This run uses the IHP SG13G2 PDK with a modified .lib file. The gates' delay, capacitance and power values were changed, so the results differ from those of the original IHP SG13G2. The other PDK files (.lef, .gds, wire RC) are unchanged.

## config.mk

```make
export PLATFORM = ihp-sg13g2
export DESIGN_NAME = downcounter_reload_flat
export DESIGN_NICKNAME = d
export VERILOG_FILES = /design/src/rtl/downcounter_reload_if.sv /design/src/rtl/downcounter_reload.sv /design/src/flat_wrapper.sv
export SDC_FILE = /design/constraint.sdc
export NUM_CORES = 1
export LEC_CHECK = 0
export BUFFER_PORTS_ARGS = -buffer_cell sg13g2_buf_2
export CAP_MARGIN = 10
export CORE_AREA = 24 24 87 90
export DETAILED_ROUTE_END_ITERATION = 16
export DIE_AREA = 0 0 111 114
export GPL_ROUTABILITY_DRIVEN = 0
export LIB_FILES = /design/modified/sg13g2_stdcell_typ_1p20V_25C.lib
export PLACE_DENSITY = 0.48
export SLEW_MARGIN = 20
export SYNTH_ARGS = -nofsm -noshare
export SYNTH_HDL_FRONTEND = slang
export SYNTH_SLANG_ARGS = --single-unit
```

## constraint.sdc

```tcl
create_clock -name clk -period 1.05 [get_ports clk]
set_input_delay 0.21 -clock clk [delete_from_list [all_inputs] [get_ports clk]]
set_output_delay 0.21 -clock clk [all_outputs]
set_load 0.05 [all_outputs]
```

## src/rtl/downcounter_reload_if.sv

```systemverilog
// Control/status bundle for downcounter_reload.
// master: drives load, load_val, en, auto_reload; samples count, tc, busy, done.
// slave : the counter itself.
interface downcounter_reload_if #(
    parameter int unsigned WIDTH = 3
);
    logic             load;
    logic [WIDTH-1:0] load_val;
    logic             en;
    logic             auto_reload;
    logic [WIDTH-1:0] count;
    logic             tc;
    logic             busy;
    logic             done;

    modport master (
        output load, load_val, en, auto_reload,
        input  count, tc, busy, done
    );

    modport slave (
        input  load, load_val, en, auto_reload,
        output count, tc, busy, done
    );
endinterface

```

## src/rtl/downcounter_reload.sv

```systemverilog
// Loadable down counter with terminal-count pulse and optional auto-reload.
// Ports:
//   clk  - rising-edge clock
//   rst  - synchronous active-high reset
//   bus  - downcounter_reload_if.slave:
//          load/load_val (start value), en (count enable), auto_reload,
//          count (registered), tc (one-cycle pulse), busy (RUN), done (DONE)
module downcounter_reload #(
    parameter int unsigned WIDTH     = 3,
    parameter int unsigned RESET_VAL = 7
) (
    input  logic                  clk,
    input  logic                  rst,
    downcounter_reload_if.slave   bus
);
    localparam logic [WIDTH-1:0] LP_RST_VAL = WIDTH'(RESET_VAL);

    typedef enum logic [1:0] {
        ST_IDLE = 2'd0,
        ST_RUN  = 2'd1,
        ST_DONE = 2'd2
    } state_t;

    state_t           r_state;
    logic [WIDTH-1:0] r_count;
    logic [WIDTH-1:0] r_reload;
    logic             r_tc;

    state_t           w_state_nxt;
    logic [WIDTH-1:0] w_count_nxt;
    logic [WIDTH-1:0] w_reload_nxt;
    logic             w_tc_nxt;

    // State and datapath registers
    always_ff @(posedge clk) begin
        if (rst) begin
            r_state  <= ST_IDLE;
            r_count  <= LP_RST_VAL;
            r_reload <= LP_RST_VAL;
            r_tc     <= 1'b0;
        end else begin
            r_state  <= w_state_nxt;
            r_count  <= w_count_nxt;
            r_reload <= w_reload_nxt;
            r_tc     <= w_tc_nxt;
        end
    end

    // Next-state and datapath; load overrides all per-state behaviour
    always_comb begin
        w_state_nxt  = r_state;
        w_count_nxt  = r_count;
        w_reload_nxt = r_reload;
        w_tc_nxt     = 1'b0;

        if (bus.load) begin
            w_count_nxt  = bus.load_val;
            w_reload_nxt = bus.load_val;
            w_state_nxt  = (bus.load_val != '0) ? ST_RUN : ST_DONE;
        end else begin
            unique case (r_state)
                ST_IDLE: begin
                    if (bus.en) begin
                        w_state_nxt = ST_RUN;
                    end
                end
                ST_RUN: begin
                    if (bus.en) begin
                        if (r_count != '0) begin
                            w_count_nxt = r_count - WIDTH'(1);
                        end else begin
                            // Terminal edge: zero has already been visible for a cycle
                            w_tc_nxt = 1'b1;
                            if (bus.auto_reload) begin
                                w_count_nxt = r_reload;
                            end else begin
                                w_state_nxt = ST_DONE;
                            end
                        end
                    end
                end
                ST_DONE: begin
                    w_count_nxt = '0;
                end
                default: begin
                    w_state_nxt = ST_IDLE;
                end
            endcase
        end
    end

    assign bus.count = r_count;
    assign bus.tc    = r_tc;
    assign bus.busy  = (r_state == ST_RUN);
    assign bus.done  = (r_state == ST_DONE);
endmodule
```

## src/flat_wrapper.sv

```systemverilog
// flat-port wrapper written by rule: the top's interface ports become plain ports
module downcounter_reload_flat 
#(
    parameter int unsigned WIDTH     = 3,
    parameter int unsigned RESET_VAL = 7
)
  (clk, rst, bus_load, bus_load_val, bus_en, bus_auto_reload, bus_count, bus_tc, bus_busy, bus_done);
  downcounter_reload_if #(.WIDTH(WIDTH)) bus_i ();
  input  logic clk;
  input  logic rst;
  input wire logic [$bits(bus_i.load)-1:0] bus_load;
  input wire logic [$bits(bus_i.load_val)-1:0] bus_load_val;
  input wire logic [$bits(bus_i.en)-1:0] bus_en;
  input wire logic [$bits(bus_i.auto_reload)-1:0] bus_auto_reload;
  output wire logic [$bits(bus_i.count)-1:0] bus_count;
  output wire logic [$bits(bus_i.tc)-1:0] bus_tc;
  output wire logic [$bits(bus_i.busy)-1:0] bus_busy;
  output wire logic [$bits(bus_i.done)-1:0] bus_done;
  assign bus_i.load = bus_load;
  assign bus_i.load_val = bus_load_val;
  assign bus_i.en = bus_en;
  assign bus_i.auto_reload = bus_auto_reload;
  assign bus_count = bus_i.count;
  assign bus_tc = bus_i.tc;
  assign bus_busy = bus_i.busy;
  assign bus_done = bus_i.done;
  downcounter_reload #(.WIDTH(WIDTH), .RESET_VAL(RESET_VAL)) u_core (.clk(clk), .rst(rst), .bus(bus_i));
endmodule
```

## ihp-sg13g2_excerpts/config.mk

```make
# Some lines of ihp-sg13g2/config.mk
# A value set with ?= is a default, which the design's own settings replace.
export DONT_USE_CELLS += \
sg13g2_lgcp_1 \
sg13g2_sighold \
sg13g2_slgcp_1 \
sg13g2_dfrbp_2
export IO_PLACER_V ?= Metal2
export IO_PLACER_H ?= Metal3
export MIN_ROUTING_LAYER    ?= Metal2
export MAX_ROUTING_LAYER    ?= Metal5
```

## ihp-sg13g2_excerpts/tech.lef

```lef
# Some lines of ihp-sg13g2/lef/sg13g2_tech.lef
LAYER Metal2
  TYPE ROUTING ;
  DIRECTION VERTICAL ;
  PITCH 0.48 ;
  WIDTH 0.20 ;
END Metal2
LAYER Metal3
  TYPE ROUTING ;
  DIRECTION HORIZONTAL ;
  PITCH 0.42 ;
  WIDTH 0.20 ;
END Metal3
LAYER Metal4
  TYPE ROUTING ;
  DIRECTION VERTICAL ;
  PITCH 0.48 ;
  WIDTH 0.20 ;
END Metal4
LAYER Metal5
  TYPE ROUTING ;
  DIRECTION HORIZONTAL ;
  PITCH 0.42 ;
  WIDTH 0.20 ;
END Metal5
# Some lines of ihp-sg13g2/lef/sg13g2_stdcell.lef
SITE CoreSite
  CLASS CORE ;
  SIZE 0.48 BY 3.78 ;
END CoreSite
```

## ihp-sg13g2_excerpts/setRC.tcl

```tcl
# Some lines of ihp-sg13g2/setRC.tcl
# kohm/um and pF/um, for estimates until the routed wires are extracted.
set_layer_rc -layer Metal2 -resistance 2.53519E-03 -capacitance 1.69121E-04
set_layer_rc -layer Metal3 -resistance 1.54329E-03 -capacitance 1.82832E-04
set_layer_rc -layer Metal4 -resistance 6.31424E-04 -capacitance 1.66454E-04
set_layer_rc -layer Metal5 -resistance 6.84051E-04 -capacitance 8.57431E-05
set_wire_rc -signal -resistance 2.07259E-03 -capacitance 1.73072E-04
set_wire_rc -clock -resistance 2.48603E-03 -capacitance 1.44812E-04
```

## ihp-sg13g2_excerpts/modified/cells.lib

```liberty
/* modified .lib (not the original values) */
/* Excerpt of the modified library that the flow read. Cells: for some kinds of gate, the type with
   the most instances after synthesis. Some cells of the worst setup path after synthesis are
   included. Delay tables are given for some arcs of that path, cut to the rows and columns near its
   slews and loads. The other tables are samples, cut to their first index points. Everything else
   is left out. */
/* /design/modified/sg13g2_stdcell_typ_1p20V_25C.lib (modified) */
library (sg13g2_stdcell_typ_1p20V_25C) {
  delay_model : table_lookup;
  capacitive_load_unit (1,pf);
  leakage_power_unit : "1pW";
  time_unit : "1ns";
  voltage_unit : "1V";
  nom_voltage : 1.2;
  power_lut_template (POWER_7x7ds1) {
    variable_1 : input_transition_time;
    variable_2 : total_output_net_capacitance;
  }
  lu_table_template (TIMING_DELAY_7x7ds1) {
    variable_1 : input_net_transition;
    variable_2 : total_output_net_capacitance;
  }
  power_lut_template (passive_POWER_7x1ds1) {
    variable_1 : input_transition_time;
  }
  cell (sg13g2_a21oi_1) {
    area : 9.072;
    cell_leakage_power : 93.8711;
    pin (Y) {
      direction : "output";
      function : "!((A1*A2)+B1)";
      max_capacitance : 0.3;
      timing () {
        related_pin : "A1";
        timing_sense : negative_unate;
        timing_type : combinational;
        cell_rise (TIMING_DELAY_7x7ds1) {
          index_1 ("0.0186, 0.0966, 0.174");
          index_2 ("0.001, 0.0234");
          values ( \
            "0.0750563, 0.285925", \
            "0.116236, 0.337859", \
            "0.138779, 0.381523" \
          );
        }
      }
      internal_power () {
        related_pin : "B1";
        rise_power (POWER_7x7ds1) {
          index_1 ("0.0186, 0.0966");
          index_2 ("0.001, 0.0234");
          values ( \
            "0.00154335, 0.00185128", \
            "0.00150244, 0.00168001" \
          );
        }
      }
    }
    pin (A1) {
      direction : "input";
      capacitance : 0.00274267;
    }
    pin (A2) {
      direction : "input";
      capacitance : 0.00277504;
    }
    pin (B1) {
      direction : "input";
      capacitance : 0.00261924;
    }
  }
  cell (sg13g2_buf_8) {
    area : 23.5872;
    cell_leakage_power : 457.175;
    pin (X) {
      direction : "output";
      function : "A";
      max_capacitance : 2.4;
      timing () {
        related_pin : "A";
        timing_sense : positive_unate;
        timing_type : combinational;
        cell_rise (TIMING_DELAY_7x7ds1) {
          index_1 ("0.0186, 0.0966, 0.174");
          index_2 ("0.001, 0.1872, 0.312");
          values ( \
            "0.0564291, 0.129998, 0.174304", \
            "0.0946153, 0.169372, 0.213527", \
            "0.119459, 0.196199, 0.240259" \
          );
        }
      }
    }
    pin (A) {
      direction : "input";
      capacitance : 0.00736657;
    }
  }
  cell (sg13g2_dfrbpq_1) {
    area : 48.9888;
    cell_leakage_power : 357.361;
    pin (Q) {
      direction : "output";
      function : "IQ";
      max_capacitance : 0.3;
      timing () {
        related_pin : "CLK";
        timing_sense : non_unate;
        timing_type : rising_edge;
        cell_rise (TIMING_DELAY_7x7ds1) {
          index_1 ("0.0186, 0.0966, 0.174");
          index_2 ("0.001, 0.0234");
          values ( \
            "0.15006, 0.212694", \
            "0.186128, 0.249314", \
            "0.21077, 0.27384" \
          );
        }
      }
    }
    pin (CLK) {
      direction : "input";
      capacitance : 0.00271429;
      internal_power () {
        rise_power (passive_POWER_7x1ds1) {
          index_1 ("0.0186, 0.0966");
          values ( \
            "0.00629668, 0.00607648" \
          );
        }
      }
    }
    pin (D) {
      direction : "input";
      capacitance : 0.00139123;
    }
    pin (RESET_B) {
      direction : "input";
      capacitance : 0.00498493;
    }
    ff (IQ,IQN) {
      clear : "RESET_B'";
      clocked_on : "CLK";
      next_state : "D";
    }
  }
  cell (sg13g2_inv_1) {
    area : 5.4432;
    cell_leakage_power : 38.432;
    pin (Y) {
      direction : "output";
      function : "!(A)";
      max_capacitance : 0.3;
      timing () {
        related_pin : "A";
        timing_sense : negative_unate;
        timing_type : combinational;
        cell_rise (TIMING_DELAY_7x7ds1) {
          index_1 ("0.0186, 0.0966");
          index_2 ("0.001, 0.0234");
          values ( \
            "0.0320809, 0.132439", \
            "0.0621401, 0.198711" \
          );
        }
      }
    }
    pin (A) {
      direction : "input";
      capacitance : 0.0031542;
    }
  }
  cell (sg13g2_mux2_1) {
    area : 18.144;
    cell_leakage_power : 133.023;
    pin (X) {
      direction : "output";
      function : "(!S*A0)+(S*A1)";
      max_capacitance : 0.3;
      timing () {
        related_pin : "A0";
        timing_sense : positive_unate;
        timing_type : combinational;
        cell_fall (TIMING_DELAY_7x7ds1) {
          index_1 ("0.0186, 0.0966");
          index_2 ("0.001, 0.0234");
          values ( \
            "0.0952417, 0.168184", \
            "0.126207, 0.200218" \
          );
        }
      }
    }
    pin (A0) {
      direction : "input";
      capacitance : 0.00308641;
    }
    pin (A1) {
      direction : "input";
      capacitance : 0.00320192;
    }
    pin (S) {
      direction : "input";
      capacitance : 0.00560584;
    }
  }
  cell (sg13g2_nand2b_1) {
    area : 9.072;
    cell_leakage_power : 55.3057;
    pin (Y) {
      direction : "output";
      function : "!(!A_N*B)";
      max_capacitance : 0.3;
      timing () {
        related_pin : "A_N";
        timing_sense : positive_unate;
        timing_type : combinational;
        cell_fall (TIMING_DELAY_7x7ds1) {
          index_1 ("0.0186, 0.0966, 0.174");
          index_2 ("0.001, 0.0234, 0.039");
          values ( \
            "0.107132, 0.271353, 0.380928", \
            "0.162207, 0.327443, 0.437281", \
            "0.196376, 0.36212, 0.471962" \
          );
        }
      }
    }
    pin (A_N) {
      direction : "input";
      capacitance : 0.00282515;
    }
    pin (B) {
      direction : "input";
      capacitance : 0.00381197;
    }
  }
  cell (sg13g2_nor2_1) {
    area : 7.2576;
    cell_leakage_power : 39.8033;
    pin (Y) {
      direction : "output";
      function : "!(A+B)";
      max_capacitance : 0.3;
    }
    pin (A) {
      direction : "input";
      capacitance : 0.00273661;
    }
    pin (B) {
      direction : "input";
      capacitance : 0.00262715;
    }
  }
  cell (sg13g2_nor4_1) {
    area : 10.8864;
    pin (Y) {
      direction : "output";
      function : "!(A+B+C+D)";
      max_capacitance : 0.3;
      timing () {
        related_pin : "C";
        timing_sense : negative_unate;
        timing_type : combinational;
        cell_fall (TIMING_DELAY_7x7ds1) {
          index_1 ("0.174, 0.3294");
          index_2 ("0.001, 0.0234, 0.039");
          values ( \
            "0.0869342, 0.186996, 0.235964", \
            "0.112718, 0.249528, 0.311577" \
          );
        }
      }
    }
    pin (A) {
      direction : "input";
      capacitance : 0.00268807;
    }
    pin (B) {
      direction : "input";
      capacitance : 0.0027027;
    }
    pin (C) {
      direction : "input";
      capacitance : 0.0026751;
    }
    pin (D) {
      direction : "input";
      capacitance : 0.00254933;
    }
  }
  cell (sg13g2_o21ai_1) {
    area : 9.072;
    cell_leakage_power : 77.2504;
    pin (Y) {
      direction : "output";
      function : "!((A1+A2)*B1)";
      max_capacitance : 0.3;
      timing () {
        related_pin : "A1";
        timing_sense : negative_unate;
        timing_type : combinational;
        cell_rise (TIMING_DELAY_7x7ds1) {
          index_1 ("0.0186, 0.0966");
          index_2 ("0.001, 0.0234");
          values ( \
            "0.0768677, 0.257171", \
            "0.109651, 0.294437" \
          );
        }
      }
      internal_power () {
        related_pin : "B1";
        rise_power (POWER_7x7ds1) {
          index_1 ("0.0186, 0.0966, 0.174");
          index_2 ("0.001, 0.0234, 0.039");
          values ( \
            "0.00101842, 0.00132726, 0.00132267", \
            "0.000926194, 0.00118532, 0.00120876", \
            "0.00101536, 0.00109833, 0.00118033" \
          );
        }
      }
    }
    pin (A1) {
      direction : "input";
      capacitance : 0.00320297;
    }
    pin (A2) {
      direction : "input";
      capacitance : 0.00317357;
    }
    pin (B1) {
      direction : "input";
      capacitance : 0.00304915;
    }
  }
  cell (sg13g2_or3_1) {
    area : 12.7008;
    cell_leakage_power : 108.511;
    pin (X) {
      direction : "output";
      function : "(A+B+C)";
      max_capacitance : 0.3;
      timing () {
        related_pin : "A";
        timing_sense : positive_unate;
        timing_type : combinational;
        cell_rise (TIMING_DELAY_7x7ds1) {
          index_1 ("0.0186, 0.0966");
          index_2 ("0.001, 0.0234, 0.039");
          values ( \
            "0.0806955, 0.165246, 0.219884", \
            "0.131802, 0.216846, 0.271434" \
          );
        }
      }
    }
    pin (A) {
      direction : "input";
      capacitance : 0.002698;
    }
    pin (B) {
      direction : "input";
      capacitance : 0.00262874;
    }
    pin (C) {
      direction : "input";
      capacitance : 0.0024992;
    }
  }
  cell (sg13g2_tiehi) {
    area : 7.2576;
    cell_leakage_power : 30.1944;
    pin (L_HI) {
      direction : "output";
      function : "1";
    }
  }
}
```

Results with the modified .lib:
== Cells and area after synthesis, for the excerpt's cell types ==
{| class="wikitable"
|+ Instances and area
! cell type !! number !! total area (µm²)
|-
| dfrbpq_1 || 9 || 440.9
|-
| a21oi_1 || 8 || 72.6
|-
| o21ai_1 || 8 || 72.6
|-
| nor2_1 || 7 || 50.8
|-
| inv_1 || 6 || 32.7
|-
| buf_8 || 2 || 47.2
|-
| or3_1 || 2 || 25.4
|-
| nor4_1 || 2 || 21.8
|-
| nand2b_1 || 2 || 18.1
|-
| mux2_1 || 1 || 18.1
|-
| tiehi || 1 || 7.3
|-
| types not in the excerpt (13) || 18 || 205.0
|-
| total || 66 || 1012.4
|}

== Cell delays on the worst setup path before layout ==
OpenSTA, ideal clock, no wires.

* Kind: reg-to-reg
* Launch clock arrival: 0.0000 ns

{| class="wikitable"
|+ Arcs
! cell type !! pins !! transitions !! slew at the input (ns) !! load capacitance (pF) !! arc delay (ns)
|-
| dfrbpq_1 || CLK->Q || rise->rise || 0.0000 || 0.0194 || 0.1928
|-
| nor2b_2 || B_N->Y || rise->rise || 0.0843 || 0.0607 || 0.3264
|-
| nor4_1 || C->Y || rise->fall || 0.3003 || 0.0028 || 0.1183
|-
| nand2b_1 || A_N->Y || fall->fall || 0.0839 || 0.0030 || 0.1683
|-
| mux2_1 || A0->X || fall->fall || 0.0695 || 0.0014 || 0.1168
|}

* Arrival: 0.9226 ns
* Required time: 0.9331 ns
* Slack: 0.0106 ns

Results with the modified .lib:
==> metrics.yaml <==
reg2reg_to: "u_core.r_state[0]"
path_max_fanout: 4
rrSetupSlack_ns: 0.07
cts_buffer_depth: 2
portBuffers: 13
relSlewSlack_pct: 91.3
firstDrtPassIters: 4
viasPerCell: 5.52
rsz0062_at_grt: "false"
dieArea_um2: 12700
synthesis.area_um2: 1010
setup_viol: 0
clock-sinks: 9
synth_cells: 66
status: "finished, final reports clean"
grt_pass1_vias: 552
timing_max_transition_violations_final: 0
synth_area_leaders: "dfrbpq_1 (44%), a21oi_1 (7.2%), o21ai_1 (7.2%)"
dpl_cell_area_um2: 1190
synth_top_area_cell: "dfrbpq_1"
worst_setup_path_end_kind: "register"
cts_root_buffer: "buf_2"
postSynthAreaPerCell_um2: 15.3
antenna_left: 0
critPathCapture: "u_core.r_state[0]"
fmax_ghz: 1.02
crit_chain: "nor4_2 > a21oi_1 > nand2_1 > a21oi_1"
setup.worst_path.class: "register to register"
ys_seq_area_share_pct: 43.6
grt_pass1_wl_um: 3380
drc: 0
yosys_warnings: 1
design.core.area_um2: 3800
drv_fanout: 0
hold_viol: 0
yosysMostFrequentCell: "dfrbpq_1"
rows: 16
grt_use_total_pct: 2.51
cts.reportedPaths.clkPinSlew_ns: 0.06
cts_buffers: 3
start_util_pct: 26.6
chipHeight_um: 114
n_fill_cell: 269
fin_crit_sh_pct: 93.5
synth.top_cell.area_share_pct: 43.6
wl_um: 2080
n_tap_cell: 0
fp.dieW_um: 111
routedWlPerCell_um: 21.7
dpl.hpwl_um: 1690
r2r_cells: 4
clock_latency_ns: 0.16
h-tree-depth: 1
finalCriticalPeriod_ns: 0.982
worstReg2RegStart: "u_core.bus.count[0]"
nets: 105
crit_path_max_incr_delay_ns: 0.22
ys_ff_latch: 9
grt_max_degree: 8
power.density_nw_per_um2: 437
crit_top_cell: "a21oi_1"
min_path_type: "input pin to register"
fin_area_um2: 1230
cp_data_arrival_time_ns: 1.03
io_pins: 14
antenna_cells: 0
overflow: 0
drtIter0Drc: 52
ys_types: 24
vias: 530
cts_tree: "built"
power.leakage_nw: 86.6
drv_cap: 0
drive_above_1_share_pct: 27.1
crit_start: "u_core.bus.count[0]"
synthTopCellsByCount: "dfrbpq_1 (9), a21oi_1 (8), o21ai_1 (8)"
vdd_drop_max_mv: 2.11
worstSetupStartpointType: "register"
finClkSkew_ns: 0.00403
antenna_found_initial: 0
tns_ns: 0
ys_dominant_reg_cell: "dfrbpq_1"
area_delta_synth_final_pct: 21.5
tightest_slew_ns: 0.218
cp.required_ns: 1.10
slowest_stage: "nor4_2"
==> worst max-delay path: cells and delay by family, from the launching register on <==
family           cells  cell delay [ns]
AND/OR/NAND/NOR      2             0.33
AO/OA/AOI/OAI        2             0.32
flip-flops           1             0.21
==> stage by stage <==
stage	utilization [%]	setup slack (ns)	power (mW)	hold WS (ns)	cells
after floorplan	-	0.0106	0.370	0.289	74
after global placement	31.3	0.0116	0.408	0.311	92
after detailed placement	31.3	0.0111	0.409	0.306	92
after CTS	32.1	0.00478	0.544	0.253	96
after global routing	32.3	0.00206	0.585	0.256	96
final	32.3	0.0679	0.537	0.258	96
==> metal layers <==
layer / GRT usage [%] / wire length (um)
Metal2: 6.25 / 1110
Metal5: 0 / 0
Metal3: 4.06 / 933
Metal4: 0 / 35
==> report_power, final <==
part	total, mW	internal, mW	switching (mW)
combinational	0.125	0.0404	0.0843
sequential	0.282	0.270	0.0119
clock	0.131	0.0491	0.0818
total	0.537	0.359	0.178
==> what timing repair did <==
action	4_1_cts	5_1_grt
setup endpoints to repair	0	5
setup buffers	0	0
hold buffers	0	0
gates resized for setup	0	4
hold endpoints to repair	0	0
==> layout by cell type, fill, tap and decap left out, drive strengths merged <==
cell and count:
a21oi 9, a221oi 1, a22oi 2, buf 24, dfrbpq 9, inv 8
mux2 1, nand2 1, nand2b 2, nand3b 1, nor2 7, nor2b 2
nor3 4, nor4 3, o21ai 8, or2 2, or3 2, or4 1
tiehi 9
==> registers in the layout, summed over array words and instances, names as in the netlist <==
register,cells
u_core.bus.count,3
u_core.r_reload,3
u_core.r_state,2
u_core.bus.tc,1
==> cell type report <==
type / instances / area, um2 / share of cell area, %
flip-flops and latches: 9 / 445 / 36.1
inverters: 7 / 39.9 / 3.24
clock buffers: 3 / 27.2 / 2.21
multi-input cells: 46 / 466 / 37.9
tie cells: 9 / 65.3 / 5.31
clock inverters: 1 / 5.44 / 0.442
repair buffers: 21 / 181 / 14.7
==> how the worst min path moves through the flow <==
stage / start / end / slack (ns) / cells after the start
after floorplan: u_core.r_reload[1] / u_core.r_reload[1] / 0.29 / 2
after global placement: u_core.r_reload[1] / u_core.r_reload[1] / 0.31 / 2
after detailed placement: u_core.r_reload[1] / u_core.r_reload[1] / 0.31 / 2
after CTS: bus_load_val[0] / u_core.r_reload[0] / 0.25 / 3
after global routing: bus_load_val[0] / u_core.r_reload[0] / 0.26 / 3
final: bus_load_val[0] / u_core.r_reload[0] / 0.26 / 3
==> kinds of logic after synthesis <==
family	count (synthesis)	synth area share, %
other	1	0.717
flip-flops	9	43.6
AO/OA/AOI/OAI	20	19.3
buffers and inverters	10	10.0
multiplexers	1	1.79
AND/OR/NAND/NOR	25	24.6
Power figures use the tool's default switching activity.
